$ cat src/rtl/nh_window_buffer_pkg.sv
// Shared constants for the neighbourhood window buffer: FSM encodings, default widths
// and a width helper that never returns zero.
package nh_window_buffer_pkg;

  localparam int NN_BITWIDTH = 31;

  typedef logic [1:0] nh_state_t;

  localparam nh_state_t ST_FILL = 2'd0;
  localparam nh_state_t ST_EMIT = 2'd1;
  localparam nh_state_t ST_LAST = 2'd2;

  function automatic int clog2_min1(input int n);
    return (n <= 2) ? 1 : $clog2(n);
  endfunction

endpackage

$ cat src/rtl/nh_line_buffer.sv
// POOL-1 stored rows, banked by column phase so one read returns a full POOL-wide
// column group of every stored row.
module nh_line_buffer
  import nh_window_buffer_pkg::*;
#(
  parameter int DATA_W   = 32,
  parameter int FM_WIDTH = 8,
  parameter int POOL     = 2,
  localparam int GROUPS  = FM_WIDTH / POOL,
  localparam int SLOT_W  = clog2_min1(POOL - 1),
  localparam int PH_W    = clog2_min1(POOL),
  localparam int GRP_W   = clog2_min1(GROUPS),
  localparam int RD_W    = (POOL - 1) * POOL * DATA_W
) (
  input  logic              clock,
  input  logic              wr_en,
  input  logic [SLOT_W-1:0] wr_slot,
  input  logic [PH_W-1:0]   wr_phase,
  input  logic [GRP_W-1:0]  wr_group,
  input  logic [DATA_W-1:0] wr_data,
  input  logic              rd_en,
  input  logic [GRP_W-1:0]  rd_group,
  output logic [RD_W-1:0]   rd_data
);

  genvar gi, gj;
  generate
    for (gi = 0; gi < POOL - 1; gi++) begin : g_slot
      for (gj = 0; gj < POOL; gj++) begin : g_bank
        logic [DATA_W-1:0] mem [GROUPS];
        logic [DATA_W-1:0] rd_reg;

        // One bank per (row slot, column phase): a single write and a registered read.
        always_ff @(posedge clock) begin
          if (wr_en && wr_slot == SLOT_W'(gi) && wr_phase == PH_W'(gj))
            mem[wr_group] <= wr_data;
          if (rd_en)
            rd_reg <= mem[rd_group];
        end

        assign rd_data[(gi*POOL + gj)*DATA_W +: DATA_W] = rd_reg;
      end
    end
  endgenerate

endmodule

$ cat src/rtl/nh_window_buffer.sv
// Raster pixel stream to non-overlapping POOL x POOL windows, one flattened window per
// output beat, held in a one-deep output register.
module nh_window_buffer
  import nh_window_buffer_pkg::*;
#(
  parameter int DATA_W    = NN_BITWIDTH + 1,
  parameter int FM_WIDTH  = 8,
  parameter int FM_HEIGHT = 8,
  parameter int POOL      = 2,
  localparam int NH_SIZE  = POOL * POOL
) (
  input  logic                      clock,
  input  logic                      reset,
  input  logic [DATA_W-1:0]         in_data,
  input  logic                      in_valid,
  output logic                      in_ready,
  output logic [NH_SIZE*DATA_W-1:0] nh_vector,
  output logic                      out_valid,
  input  logic                      out_ready,
  output logic                      frame_done
);

  localparam int GROUPS = FM_WIDTH / POOL;
  localparam int COL_W  = clog2_min1(FM_WIDTH);
  localparam int ROW_W  = clog2_min1(FM_HEIGHT);
  localparam int PH_W   = clog2_min1(POOL);
  localparam int SLOT_W = clog2_min1(POOL - 1);
  localparam int GRP_W  = clog2_min1(GROUPS);
  localparam int RD_W   = (POOL - 1) * POOL * DATA_W;

  generate
    if (POOL < 2) begin : g_bad_pool
      $error("nh_window_buffer: POOL must be at least 2");
    end
    if (FM_WIDTH % POOL != 0) begin : g_bad_width
      $error("nh_window_buffer: FM_WIDTH must be a multiple of POOL");
    end
    if (FM_HEIGHT % POOL != 0) begin : g_bad_height
      $error("nh_window_buffer: FM_HEIGHT must be a multiple of POOL");
    end
  endgenerate

  logic [COL_W-1:0]  col_reg;
  logic [ROW_W-1:0]  row_reg;
  logic [PH_W-1:0]   col_phase_reg;
  logic [PH_W-1:0]   row_phase_reg;
  logic [GRP_W-1:0]  group_reg;
  nh_state_t         state_reg, state_next;
  logic [DATA_W-1:0] tail_reg [POOL-1];
  logic [NH_SIZE*DATA_W-1:0] nh_vector_reg;
  logic              out_valid_reg;
  logic              frame_done_reg;

  logic accept, consume;
  logic last_row_phase, last_col_phase, col_end, row_end;
  logic complete, final_window, band_end;
  logic [RD_W-1:0]             rd_data;
  logic [(POOL-1)*DATA_W-1:0]  tail_flat;
  logic [NH_SIZE*DATA_W-1:0]   window;

  assign in_ready   = !out_valid_reg || out_ready;
  assign accept     = in_valid && in_ready;
  assign consume    = out_valid_reg && out_ready;
  assign out_valid  = out_valid_reg;
  assign nh_vector  = nh_vector_reg;
  assign frame_done = frame_done_reg;

  assign last_row_phase = (row_phase_reg == PH_W'(POOL - 1));
  assign last_col_phase = (col_phase_reg == PH_W'(POOL - 1));
  assign col_end        = (col_reg == COL_W'(FM_WIDTH - 1));
  assign row_end        = (row_reg == ROW_W'(FM_HEIGHT - 1));
  assign complete       = accept && last_row_phase && last_col_phase;
  assign final_window   = complete && col_end && row_end;
  assign band_end       = complete && col_end && !row_end;

  always_ff @(posedge clock or posedge reset) begin
    if (reset) begin
      col_reg       <= '0;
      row_reg       <= '0;
      col_phase_reg <= '0;
      row_phase_reg <= '0;
      group_reg     <= '0;
    end else if (accept) begin
      if (col_end) begin
        col_reg       <= '0;
        col_phase_reg <= '0;
        group_reg     <= '0;
        row_reg       <= row_end ? '0 : row_reg + ROW_W'(1);
        row_phase_reg <= last_row_phase ? '0 : row_phase_reg + PH_W'(1);
      end else begin
        col_reg       <= col_reg + COL_W'(1);
        col_phase_reg <= last_col_phase ? '0 : col_phase_reg + PH_W'(1);
        group_reg     <= last_col_phase ? group_reg + GRP_W'(1) : group_reg;
      end
    end
  end

  // The stored rows of a group are fetched when the last band row enters that group,
  // so the registered read is ready by the time the window completes.
  nh_line_buffer #(
    .DATA_W   (DATA_W),
    .FM_WIDTH (FM_WIDTH),
    .POOL     (POOL)
  ) u_line_buffer (
    .clock    (clock),
    .wr_en    (accept && !last_row_phase),
    .wr_slot  (row_phase_reg[SLOT_W-1:0]),
    .wr_phase (col_phase_reg),
    .wr_group (group_reg),
    .wr_data  (in_data),
    .rd_en    (accept && last_row_phase && col_phase_reg == '0),
    .rd_group (group_reg),
    .rd_data  (rd_data)
  );

  always_ff @(posedge clock) begin
    if (accept && last_row_phase) begin
      for (int i = 0; i < POOL - 2; i++)
        tail_reg[i] <= tail_reg[i+1];
      tail_reg[POOL-2] <= in_data;
    end
  end

  genvar gi;
  generate
    for (gi = 0; gi < POOL - 1; gi++) begin : g_tail
      assign tail_flat[gi*DATA_W +: DATA_W] = tail_reg[gi];
    end
  endgenerate

  assign window = {in_data, tail_flat, rd_data};

  always_comb begin
    state_next = state_reg;
    case (state_reg)
      ST_FILL: begin
        if (final_window)
          state_next = ST_LAST;
        else if (complete && !col_end)
          state_next = ST_EMIT;
      end
      ST_EMIT: begin
        if (final_window)
          state_next = ST_LAST;
        else if (band_end)
          state_next = ST_FILL;
      end
      ST_LAST: begin
        if (consume)
          state_next = ST_FILL;
      end
      default: state_next = ST_FILL;
    endcase
  end

  always_ff @(posedge clock or posedge reset) begin
    if (reset) begin
      state_reg      <= ST_FILL;
      frame_done_reg <= 1'b0;
    end else begin
      state_reg      <= state_next;
      frame_done_reg <= (state_reg == ST_LAST) && consume;
    end
  end

  // A completion wins over a consume in the same cycle, so back-to-back windows never bubble.
  always_ff @(posedge clock or posedge reset) begin
    if (reset) begin
      nh_vector_reg <= '0;
      out_valid_reg <= 1'b0;
    end else if (complete) begin
      nh_vector_reg <= window;
      out_valid_reg <= 1'b1;
    end else if (consume) begin
      out_valid_reg <= 1'b0;
    end
  end

endmodule

$ cat config.mk
export PLATFORM = asap7
export DESIGN_NAME = nh_window_buffer
export DESIGN_NICKNAME = d
export VERILOG_FILES = /design/src/rtl/nh_window_buffer_pkg.sv /design/src/rtl/nh_line_buffer.sv /design/src/rtl/nh_window_buffer.sv
export SDC_FILE = /design/constraint.sdc
export NUM_CORES = 1
export LEC_CHECK = 0
export BUFFER_PORTS_ARGS = -buffer_cell BUFx3_ASAP7_75t_R
export CORE_UTILIZATION = 35
export CORNER = TC
export DETAILED_ROUTE_END_ITERATION = 6
export GPL_ROUTABILITY_DRIVEN = 1
export SETUP_SLACK_MARGIN = 15.0
export SLEW_MARGIN = 25
export SYNTH_ARGS = -nofsm -noshare
export SYNTH_HDL_FRONTEND = slang
export SYNTH_SLANG_ARGS = --single-unit
$ cat constraint.sdc
# times in ps, capacitances in fF
create_clock -name clock -period 510 [get_ports clock]
set_input_delay 51 -clock clock [delete_from_list [all_inputs] [get_ports clock]]
set_output_delay 51 -clock clock [all_outputs]
set_load 5 [all_outputs]
$ cat asap7_excerpts/config.mk
# Excerpt of asap7/config.mk
# The design's config.mk overrides what is set with ?=.
export DONT_USE_CELLS          = *x1p*_ASAP7* *xp*_ASAP7*
export DONT_USE_CELLS          += SDF* ICG*
export IO_PLACER_H             ?= M4
export IO_PLACER_V             ?= M5
export PLACE_DENSITY ?= 0.60
export MIN_ROUTING_LAYER       ?= M2
export MIN_CLK_ROUTING_LAYER   ?= M4
export MAX_ROUTING_LAYER       ?= M7
$ cat asap7_excerpts/tech.lef
# Excerpt of asap7/lef/asap7_tech_1x_201209.lef
LAYER M2
  TYPE ROUTING ;
  DIRECTION HORIZONTAL ;
  WIDTH 0.018 ;
  PITCH 0.045 0.036 ;
END M2
LAYER M3
  TYPE ROUTING ;
  DIRECTION VERTICAL ;
  PITCH 0.036 ;
  WIDTH 0.018 ;
END M3
LAYER M4
  TYPE ROUTING ;
  DIRECTION HORIZONTAL ;
  PITCH 0.048 ;
  WIDTH 0.024 ;
END M4
LAYER M5
  TYPE ROUTING ;
  DIRECTION VERTICAL ;
  PITCH 0.048 ;
  WIDTH 0.024 ;
END M5
LAYER M6
  TYPE ROUTING ;
  DIRECTION HORIZONTAL ;
  PITCH 0.064 ;
  WIDTH 0.032 ;
END M6
LAYER M7
  TYPE ROUTING ;
  DIRECTION VERTICAL ;
  PITCH 0.064 ;
  WIDTH 0.032 ;
  TYPE ROUTING ;
  DIRECTION VERTICAL ;
END M7
# Excerpt of asap7/lef/asap7sc7p5t_28_R_1x_220121a.lef
SITE asap7sc7p5t
  CLASS CORE ;
  SIZE 0.054 BY 0.270 ;
END asap7sc7p5t
$ cat asap7_excerpts/setRC.tcl
# Excerpt of asap7/setRC.tcl
# Resistance in kohm and capacitance in fF, per um of wire. Final timing uses extracted values instead.
set_layer_rc -layer M2 -resistance 4.62311E-02 -capacitance 1.84542E-01
set_layer_rc -layer M3 -resistance 3.63251E-02 -capacitance 1.53955E-01
set_layer_rc -layer M4 -resistance 2.03083E-02 -capacitance 1.89434E-01
set_layer_rc -layer M5 -resistance 1.93005E-02 -capacitance 1.71593E-01
set_layer_rc -layer M6 -resistance 1.18619E-02 -capacitance 1.76146E-01
set_layer_rc -layer M7 -resistance 1.25311E-02 -capacitance 1.47030E-01
set_wire_rc -signal -resistance 3.23151E-02 -capacitance 1.73323E-01
set_wire_rc -clock -resistance 5.13971E-02 -capacitance 1.44549E-01
$ cat asap7_excerpts/cells.lib
/* An excerpt, not the whole library; the values are those that the flow read. It holds, for a
   selection of cell families, the type with the most total area after synthesis of run 1. Some
   cells of the worst setup path after synthesis of run 1 are included. Some of that path's arcs
   have their delay table, with only the index points near the path's slews and loads. All files
   have the units and conditions of the first. Other cells, attributes and tables are omitted. */
/* asap7/lib/NLDM/asap7sc7p5t_INVBUF_RVT_TT_nldm_220122.lib.gz */
library (asap7sc7p5t_INVBUF_RVT_TT_nldm_211120) {
  delay_model : table_lookup;
  capacitive_load_unit (1,ff);
  leakage_power_unit : "1pW";
  time_unit : "1ps";
  voltage_unit : "1V";
  input_threshold_pct_fall : 50;
  input_threshold_pct_rise : 50;
  nom_temperature : 25;
  nom_voltage : 0.7;
  output_threshold_pct_fall : 50;
  output_threshold_pct_rise : 50;
  slew_lower_threshold_pct_fall : 10;
  slew_lower_threshold_pct_rise : 10;
  slew_upper_threshold_pct_fall : 90;
  slew_upper_threshold_pct_rise : 90;
  operating_conditions (PVT_0P7V_25C) {
    process : 1;
    temperature : 25;
    voltage : 0.7;
  }
  lu_table_template (delay_template_7x7_x1) {
    variable_1 : input_net_transition;
    variable_2 : total_output_net_capacitance;
  }
  cell (BUFx3_ASAP7_75t_R) {
    area : 0.08748;
    pin (Y) {
      direction : output;
      function : "A";
      timing () {
        related_pin : "A";
        timing_sense : positive_unate;
        timing_type : combinational;
        cell_rise (delay_template_7x7_x1) {
          index_1 ("10, 20");
          index_2 ("2.88, 5.76, 11.52");
          values ( \
            "19.5031, 23.7218, 31.6066", \
            "22.7706, 26.961, 34.7612" \
          );
        }
      }
    }
    pin (A) {
      direction : input;
      capacitance : 0.62959;
    }
  }
}
/* asap7/lib/NLDM/asap7sc7p5t_OA_RVT_TT_nldm_211120.lib.gz */
library (asap7sc7p5t_OA_RVT_TT_nldm_211120) {
  lu_table_template (delay_template_7x7_x1) {
    variable_1 : input_net_transition;
    variable_2 : total_output_net_capacitance;
  }
  cell (OA21x2_ASAP7_75t_R) {
    area : 0.10206;
    leakage_power () {
      value : 177.822;
    }
    pin (Y) {
      direction : output;
      function : "(A1 * B) + (A2 * B)";
      timing () {
        related_pin : "A2";
        timing_sense : positive_unate;
        timing_type : combinational;
        cell_rise (delay_template_7x7_x1) {
          index_1 ("10, 20, 40, 80");
          index_2 ("1.44, 2.88");
          values ( \
            "21.9589, 25.6327", \
            "25.0815, 28.7889", \
            "30.4579, 34.2161", \
            "37.5219, 41.3087" \
          );
        }
      }
    }
    pin (A1) {
      direction : input;
      capacitance : 0.554684;
    }
    pin (A2) {
      direction : input;
      capacitance : 0.584891;
    }
    pin (B) {
      direction : input;
      capacitance : 0.572654;
    }
  }
}
/* asap7/lib/NLDM/asap7sc7p5t_SEQ_RVT_TT_nldm_220123.lib */
library (asap7sc7p5t_SEQ_RVT_TT_nldm_220123) {
  lu_table_template (delay_template_7x7) {
    variable_1 : input_net_transition;
    variable_2 : total_output_net_capacitance;
  }
  cell (DFFASRHQNx1_ASAP7_75t_R) {
    area : 0.37908;
    pin (QN) {
      direction : output;
      function : "IQN";
      timing () {
        related_pin : "CLK";
        timing_sense : non_unate;
        timing_type : rising_edge;
        cell_fall (delay_template_7x7) {
          index_1 ("5, 10, 20");
          index_2 ("2.88, 5.76, 11.52, 23.04");
          values ( \
            "67.2161, 80.6453, 102.26, 141.037", \
            "68.9454, 82.3745, 103.994, 142.767", \
            "72.3062, 85.7377, 107.359, 146.133" \
          );
        }
      }
    }
    pin (CLK) {
      direction : input;
      capacitance : 0.462899;
    }
    pin (D) {
      direction : input;
      capacitance : 0.561679;
    }
    pin (RESETN) {
      direction : input;
      capacitance : 0.73979;
    }
    pin (SETN) {
      direction : input;
      capacitance : 1.07945;
    }
    ff (IQN,IQNN) {
      clear : "!SETN";
      clocked_on : "CLK";
      next_state : "!D";
      preset : "!RESETN";
    }
  }
  cell (DFFHQNx1_ASAP7_75t_R) {
    area : 0.2916;
    leakage_power () {
      value : 229.737;
    }
    pin (QN) {
      direction : output;
      function : "IQN";
    }
    pin (CLK) {
      direction : input;
      capacitance : 0.474736;
    }
    pin (D) {
      direction : input;
      capacitance : 0.558822;
    }
    ff (IQN,IQNN) {
      clocked_on : "CLK";
      next_state : "!D";
    }
  }
}
/* asap7/lib/NLDM/asap7sc7p5t_SIMPLE_RVT_TT_nldm_211120.lib.gz */
library (asap7sc7p5t_SIMPLE_RVT_TT_nldm_211120) {
  lu_table_template (delay_template_7x7_x1) {
    variable_1 : input_net_transition;
    variable_2 : total_output_net_capacitance;
  }
  cell (AND3x1_ASAP7_75t_R) {
    area : 0.08748;
    pin (Y) {
      direction : output;
      function : "(A * B * C)";
      timing () {
        related_pin : "B";
        timing_sense : positive_unate;
        timing_type : combinational;
        cell_rise (delay_template_7x7_x1) {
          index_1 ("10, 20, 40");
          index_2 ("0.72, 1.44");
          values ( \
            "24.1001, 27.8392", \
            "26.3619, 30.0796", \
            "30.2558, 34.1009" \
          );
        }
      }
    }
    pin (A) {
      direction : input;
      capacitance : 0.589755;
    }
    pin (B) {
      direction : input;
      capacitance : 0.553015;
    }
    pin (C) {
      direction : input;
      capacitance : 0.55229;
    }
  }
  cell (NAND2x1_ASAP7_75t_R) {
    area : 0.08748;
    leakage_power () {
      value : 91.2355;
    }
    pin (Y) {
      direction : output;
      function : "(!A) + (!B)";
    }
    pin (A) {
      direction : input;
      capacitance : 0.990183;
    }
    pin (B) {
      direction : input;
      capacitance : 0.990331;
    }
  }
}
# Cells and area after synthesis of run 1, for the excerpt's cell types
[synth_cells_by_type]
columns = ["cell", "count", "area_um2"]
rows = [
  ["DFFHQNx1", 352, 102.643],
  ["DFFASRHQNx1", 142, 53.829],
  ["OA21x2", 232, 23.678],
  ["NAND2x1", 265, 23.182],
  ["BUFx3", 29, 2.537],
  ["AND3x1", 3, 0.262],
  ["other types (23)", 1250, 103.868],
  ["all cells", 2273, 310.000],
]

# Slew, load and delay along the worst setup path after synthesis of run 1
# OpenSTA, ideal clock, no wires.
[synth_launch]
path_type = "register to register"
launch_clock_arrival_ps = 0.0
[synth_arcs]
columns = ["cell", "arc", "edges", "input_slew_ps", "fanout", "output_load_fF", "arc_delay_ps"]
rows = [
  ["DFFASRHQNx1", "CLK to QN", "rise to fall", 0.0, 9, 6.66, 82.3],
  ["INVx2", "A to Y", "fall to rise", 62.0, 10, 5.48, 32.5],
  ["AND3x1", "B to Y", "rise to rise", 38.2, 1, 0.63, 29.4],
  ["BUFx3", "A to Y", "rise to rise", 12.7, 9, 5.00, 23.5],
  ["BUFx3", "A to Y", "rise to rise", 18.9, 10, 7.62, 29.1],
  ["BUFx2", "A to Y", "rise to rise", 26.4, 10, 5.84, 33.5],
  ["OA21x2", "A2 to Y", "rise to rise", 29.4, 1, 0.56, 25.3],
]
[synth_path_end]
t_arrival_ps = 255.7
required_ps = 491.0
setup_slack_ps = 235.3

==> out/results.ini, run 1 <==
[outcome]
outcome = finished, final reports clean

[setup_path]
critical_path.max_stage_delay_ps = 94
arrival_ps = 485
start_kind = register
cp-end-kind = register
path_max_fanout = 71
critPathTopFamily = buffers and inverters
timing.critical_path.cells = BUFx3 -> AND5x2 -> BUFx6f -> NOR2x1 -> AO21x2
cp_num_buf_inv = 2
required_ps = 601
path_class = reg2reg
cpMaxStageDelayCell = AND5x2

[global_route]
grt_pass1_wl_um = 9840
first_global_vias = 17800
grt_max_degree = 141
grt_overflow_total = 0
track_usage_pct = 7.60

[timing]
skew_ps = 12.3
worst_slew_pin_slew_ps = 197
setup_viol = 0
fmax_mhz = 2530
whs_ps = 6.57
maxSlewHeadroom_pct = 38.3
hold_viol_final = 0
layout_min_cycle_time_ps = 395
drv_slew = 0
finalCritPeriodShare_pct = 77.4
grt_setup_unrepaired = false
tns_ps = 0

[finish]
final_cells = 2858
final_core_util_pct = 39.4
largest_reg_flops = 256
mostFrequentLayoutCells = DFFHQNx1 (352), INVx1 (329), NAND2x1 (265)
n_antenna_cell = 0
nNetsFinal = 2600
syn_to_final_growth_pct = 11.2
final_common_cell = DFFHQNx1
design_area_um2 = 345
layout-drive-gt1-share_pct = 33.7

[synth]
ys_types = 29
syn-instance-count = 2273
synth_seq_cells = 494
syn_avg_cell_area_um2 = 0.136
synth_warnings = 2
synth_top_area_share_pct = 33.1
synth_area_leaders = DFFHQNx1 (33%), DFFASRHQNx1 (17%), OA21x2 (7.6%)
synth_area_um2 = 310
synth_area_leader_cell = DFFHQNx1
yosysSeqAreaShare_pct = 50.5

[route]
avgRoutedWirePerCell_um = 2.27
drt_iter0_drc = 339
dr.pass1.iters = 4
routed_wl_um = 6490
drcViolationCount = 0
final_antenna_net_count = 0
viasPerCell = 6.88
vias = 19700

[pwr]
power_frac_comb_pct = 41.9
cellPowerDensity_nw_per_um2 = 16900
swShare_pct = 33.6
p_seq_share_pct = 43.7
clkPwrFrac_pct = 14.4
p_sw_w = 0.00196
leakagePower_nw = 269
p_int_w = 0.00387
ir_drop_uv = 4900

[die]
dieHeight_um = 31.8
initial_utilization_pct = 35.5
row_count = 109
die_area_um2 = 1010
fp.dieW_um = 31.8
ios = 167
coreArea_um2 = 874

[placed_design]
gp_congestion = 0.534
numPortBuffers = 166
place_area_um2 = 324
hpwlAfterDp_um = 3980
dp.cells = 2703

[clocking]
clock_path_buffers = 3
root_buffer = BUFx8
cts_sinks = 494
path_clk_slew_ps = 18
tritoncts = done
h-tree-depth = 1
clk_latency_ps = 104
ctsResizeCount = 0
numCtsBuffers = 28

[flow_run]
maxCapViolCount = 0

[min_path]
min_path_type = in2reg

kinds of logic after synthesis:
| kind of cell | share of synthesized area (%) |
|---|---|
| and+or+nand+nor | 18.2 |
| AOI/OAI and AO/OA | 20.4 |
| buffers and inverters | 10.6 |
| DFF | 50.5 |
| xor gates and xnor gates | 0.310 |
| other | 0.0141 |
cells in the mapped netlist:
cell and instances:
AO21x2 108, OR3x1 68, XOR2x2 3, DFFASRHQNx1 142, AND3x1 3, AND5x1 4
OR5x1 2, BUFx3 29, AND4x1 2, BUFx6f 6, AND5x2 4, BUFx4f 8
DFFHQNx1 352, OA211x2 128, OR2x2 34, BUFx12f 19, OA21x2 232, AO21x1 149
INVx2 3, XNOR2x2 3, NOR2x1 251, TIEHIx1 1, NAND2x1 265, OAI21x1 2
BUFx2 122, OAI22x1 1, INVx1 329, AOI21x1 1, AND2x2 2
layer usage:
metal | up-vias | track usage, % | wire, um
M1 | 7616 | - | -
M2 | 11000 | 19.5 | 2820
M3 | 886 | 14.7 | 2950
M4 | 137 | 1.82 | 568
M5 | 0 | 1.19 | 144
M6 | 0 | 0 | 0
M7 | - | 0 | 0
cell type report:
type | count | area (um^2)
tap | 273 | 7.96
inverter | 332 | 14.6
clock buffer | 41 | 10.2
timing repair buffer | 304 | 26.8
fill | 4122 | 529
sequential | 494 | 156
multi-input combinational | 1262 | 121
tie | 142 | 6.21
clock inverter | 10 | 1.78
timing repair:
action	4_1_cts	5_1_grt
hold endpoints to repair	366	5
setup buffers	0	0
hold buffers	100	2
power groups by stage:
stage	Sequential [W]	Combinational, W	Clock, W
2_1_floorplan	0.00256	0.00209	0
4_1_cts	0.00256	0.00244	0.000853
5_1_grt	0.00258	0.00257	0.000886
3_3_place_gp	0.00259	0.00240	0
6_report	0.00255	0.00244	0.000840
3_5_place_dp	0.00259	0.00242	0
worst register-to-register path, stage delays in order, from the launching register on:
cell and delay, ps:
DFFASRHQNx1 63, BUFx3 85, AND5x2 98, BUFx6f 52, NOR2x1 56, AO21x2 29
per-stage QoR:
| step | setup WS, ps | power, W |
|---|---|---|
| CTS | 130 | 0.00585 |
| detailed placement | 143 | 0.00501 |
| floorplan | 74.9 | 0.00465 |
| global placement | 146 | 0.00499 |
| finish | 115 | 0.00584 |
| global route | 103 | 0.00604 |
worst paths after layout:
kind / start / endpoint / slack, ps / cells after the start
max in group asynchronous: reset / nh_vector[126]$_DFFE_PP0P_ / 340 / 6
max: group_reg[0]$_DFFE_PP0P_ / u_line_buffer.g_slot[0].g_bank[0].mem[0][13]$_DFFE_PP_ / 115 / 5
min in group asynchronous: reset / nh_vector[24]$_DFFE_PP0P_ / 20 / 5
min reg2reg: u_line_buffer.g_slot[0].g_bank[1].rd_reg[14]$_DFFE_PP_ / nh_vector[46]$_DFFE_PP0P_ / 56 / 2
max reg2reg: group_reg[0]$_DFFE_PP0P_ / u_line_buffer.g_slot[0].g_bank[0].mem[0][13]$_DFFE_PP_ / 115 / 5
min: in_data[31] / u_line_buffer.g_slot[0].g_bank[1].mem[2][31]$_DFFE_PP_ / 7 / 4
Power figures use the tool's default switching activity.
==> run 2, diff against run 1 <==
==> constraint.sdc (replaced) <==
# times in ps, capacitances in fF
create_clock -name clock -period 380 [get_ports clock]
set_input_delay 38 -clock clock [delete_from_list [all_inputs] [get_ports clock]]
set_output_delay 38 -clock clock [all_outputs]
set_load 5 [all_outputs]
==> run 2 against run 1 <==
First-iteration DRC count increased by 19%. Non-clock buffer count shrank 4. Die area did not move. Largest power group unchanged.
==> out/results.ini, run 2 (synthesis results as in run 1) <==
[finish]
n_antenna_cell = 0
final_cells = 2855
final_common_cell = DFFHQNx1
syn_to_final_growth_pct = 11.0
design_area_um2 = 344
nFillCells = 4147
layout-drive-gt1-share_pct = 33.7
largest_reg_flops = 256
mostFrequentLayoutCells = DFFHQNx1 (352), INVx1 (328), NAND2x1 (265)
nNetsFinal = 2596

[route]
viasPerCell = 6.78
avgRoutedWirePerCell_um = 2.21
dr.pass1.iters = 4
vias = 19400
routed_wl_um = 6310
final_antenna_net_count = 0
drcViolationCount = 0
drt_iter0_drc = 405

[clocking]
clk_latency_ps = 103
cts_post_setup_buffers_inserted = 0
h-tree-depth = 1
cts_sinks = 494
path_clk_slew_ps = 17
clock_path_buffers = 3
ctsResizeCount = 0
root_buffer = BUFx8
tritoncts = done
numCtsBuffers = 28

[timing]
skew_ps = 11.4
drv_slew = 0
maxSlewHeadroom_pct = 39.8
whs_ps = 5.71
grt_setup_unrepaired = false
hold_viol_final = 0
setup_viol = 0
fmax_mhz = 2840
finalWorstSetupSlack_ps = 27.8
tns_ps = 0
finalCritPeriodShare_pct = 92.7
layout_min_cycle_time_ps = 352
worst_slew_pin_slew_ps = 193

[setup_path]
critPathTopFamily = flip-flops
path_class = reg2reg
cpMaxStageDelayCell = DFFASRHQNx1
cp-end-kind = register
worstReg2RegEnd = nh_vector[10]$_DFFE_PP0P_
cp_num_buf_inv = 2
start_kind = register
path_max_fanout = 105
r2r-start = col_phase_reg$_DFFE_PP0P_
rrSetupSlack_ps = 28
timing.critical_path.cells = INVx2 -> AND3x1 -> BUFx24 -> NAND2x1 -> OA21x2
critical_path.max_stage_delay_ps = 92
required_ps = 457
r2r_cells = 5
arrival_ps = 429

[die]
ios = 167
initial_utilization_pct = 35.5
row_count = 109
fp.dieW_um = 31.8
die_area_um2 = 1010
coreArea_um2 = 874
dieHeight_um = 31.8

[global_route]
track_usage_pct = 7.42
grt_max_degree = 137
grt_pass1_wl_um = 9690
grt_overflow_total = 0
first_global_vias = 17800

[pwr]
leakagePower_nw = 269
ir_drop_uv = 6140
cellPowerDensity_nw_per_um2 = 22700

[placed_design]
gp_congestion = 0.539
numPortBuffers = 166
place_area_um2 = 326
dp.cells = 2714
place_ws_ps = 57.0
hpwlAfterDp_um = 3920

[min_path]
hold_end = tail_reg[0][14]$_DFFE_PP_
min_path_type = in2reg
holdPathStages = 4
worstHoldStart = in_data[14]

[outcome]
outcome = finished, final reports clean

[flow_run]
maxCapViolCount = 0

run 2: changes by cell type in the layout (fill, tap and decap cells not counted), sizes merged:
cell,previous run,this run
BUF,345,337
INV,338,345
CKINVDC,4,2
run 2: power breakdown:
| group | switching, W | internal [W] |
|---|---|---|
| combinational | 0.00157 | 0.00172 |
| sequential | 0.000507 | 0.00292 |
| clock | 0.000563 | 0.000541 |
run 2: layout make-up:
type	count	area, um^2	share of cell area [%]
clock inverters	15	1.84	0.534
well taps	273	7.96	2.31
repair buffers	300	26.7	7.77
multi-input cells	1262	121	35.1
clock buffers	37	9.46	2.75
tie cells	142	6.21	1.81
flip-flops and latches	494	156	45.5
inverters	332	14.6	4.25
run 2: worst max path at each step:
stage	from	end	slack [ps]	cells after the start
6_report	col_phase_reg$_DFFE_PP0P_	nh_vector[10]$_DFFE_PP0P_	28	5
5_1_grt	col_phase_reg$_DFFE_PP0P_	nh_vector[9]$_DFFE_PP0P_	41	5
4_1_cts	out_valid$_DFFE_PP0P_	nh_vector[81]$_DFFE_PP0P_	51	5
3_5_place_dp	out_valid$_DFFE_PP0P_	nh_vector[2]$_DFFE_PP0P_	57	5
3_3_place_gp	out_valid$_DFFE_PP0P_	nh_vector[19]$_DFFE_PP0P_	49	5
2_1_floorplan	col_phase_reg$_DFFE_PP0P_	nh_vector[0]$_DFFE_PP0P_	105	6
run 2: per-layer routing:
metal	GRT usage, %	wire length (um)	vias to the layer above
M1	-	-	7609
M2	18.8	2760	10800
M3	14.5	2900	816
M4	1.68	504	143
M5	1.20	141	0
M6	0	0	0
M7	0	0	-
run 2: per-stage QoR:
step                      total power [W]  utilization (%)
after floorplan                   0.00624                -
after global placement            0.00671             37.3
after detailed placement          0.00674             37.3
after CTS                         0.00785             39.3
after global routing              0.00809             39.4
final                             0.00781             39.4
run 2: timing repair:
action,CTS,global route
hold endpoints to repair,357,0
setup endpoints to repair,0,0
hold buffers,88,0
run 2: worst reg2reg max path: stages, from the launching register on:
cell         delay [ps]
DFFASRHQNx1          92
INVx2                36
AND3x1               37
BUFx24               39
NAND2x1              96
OA21x2               27
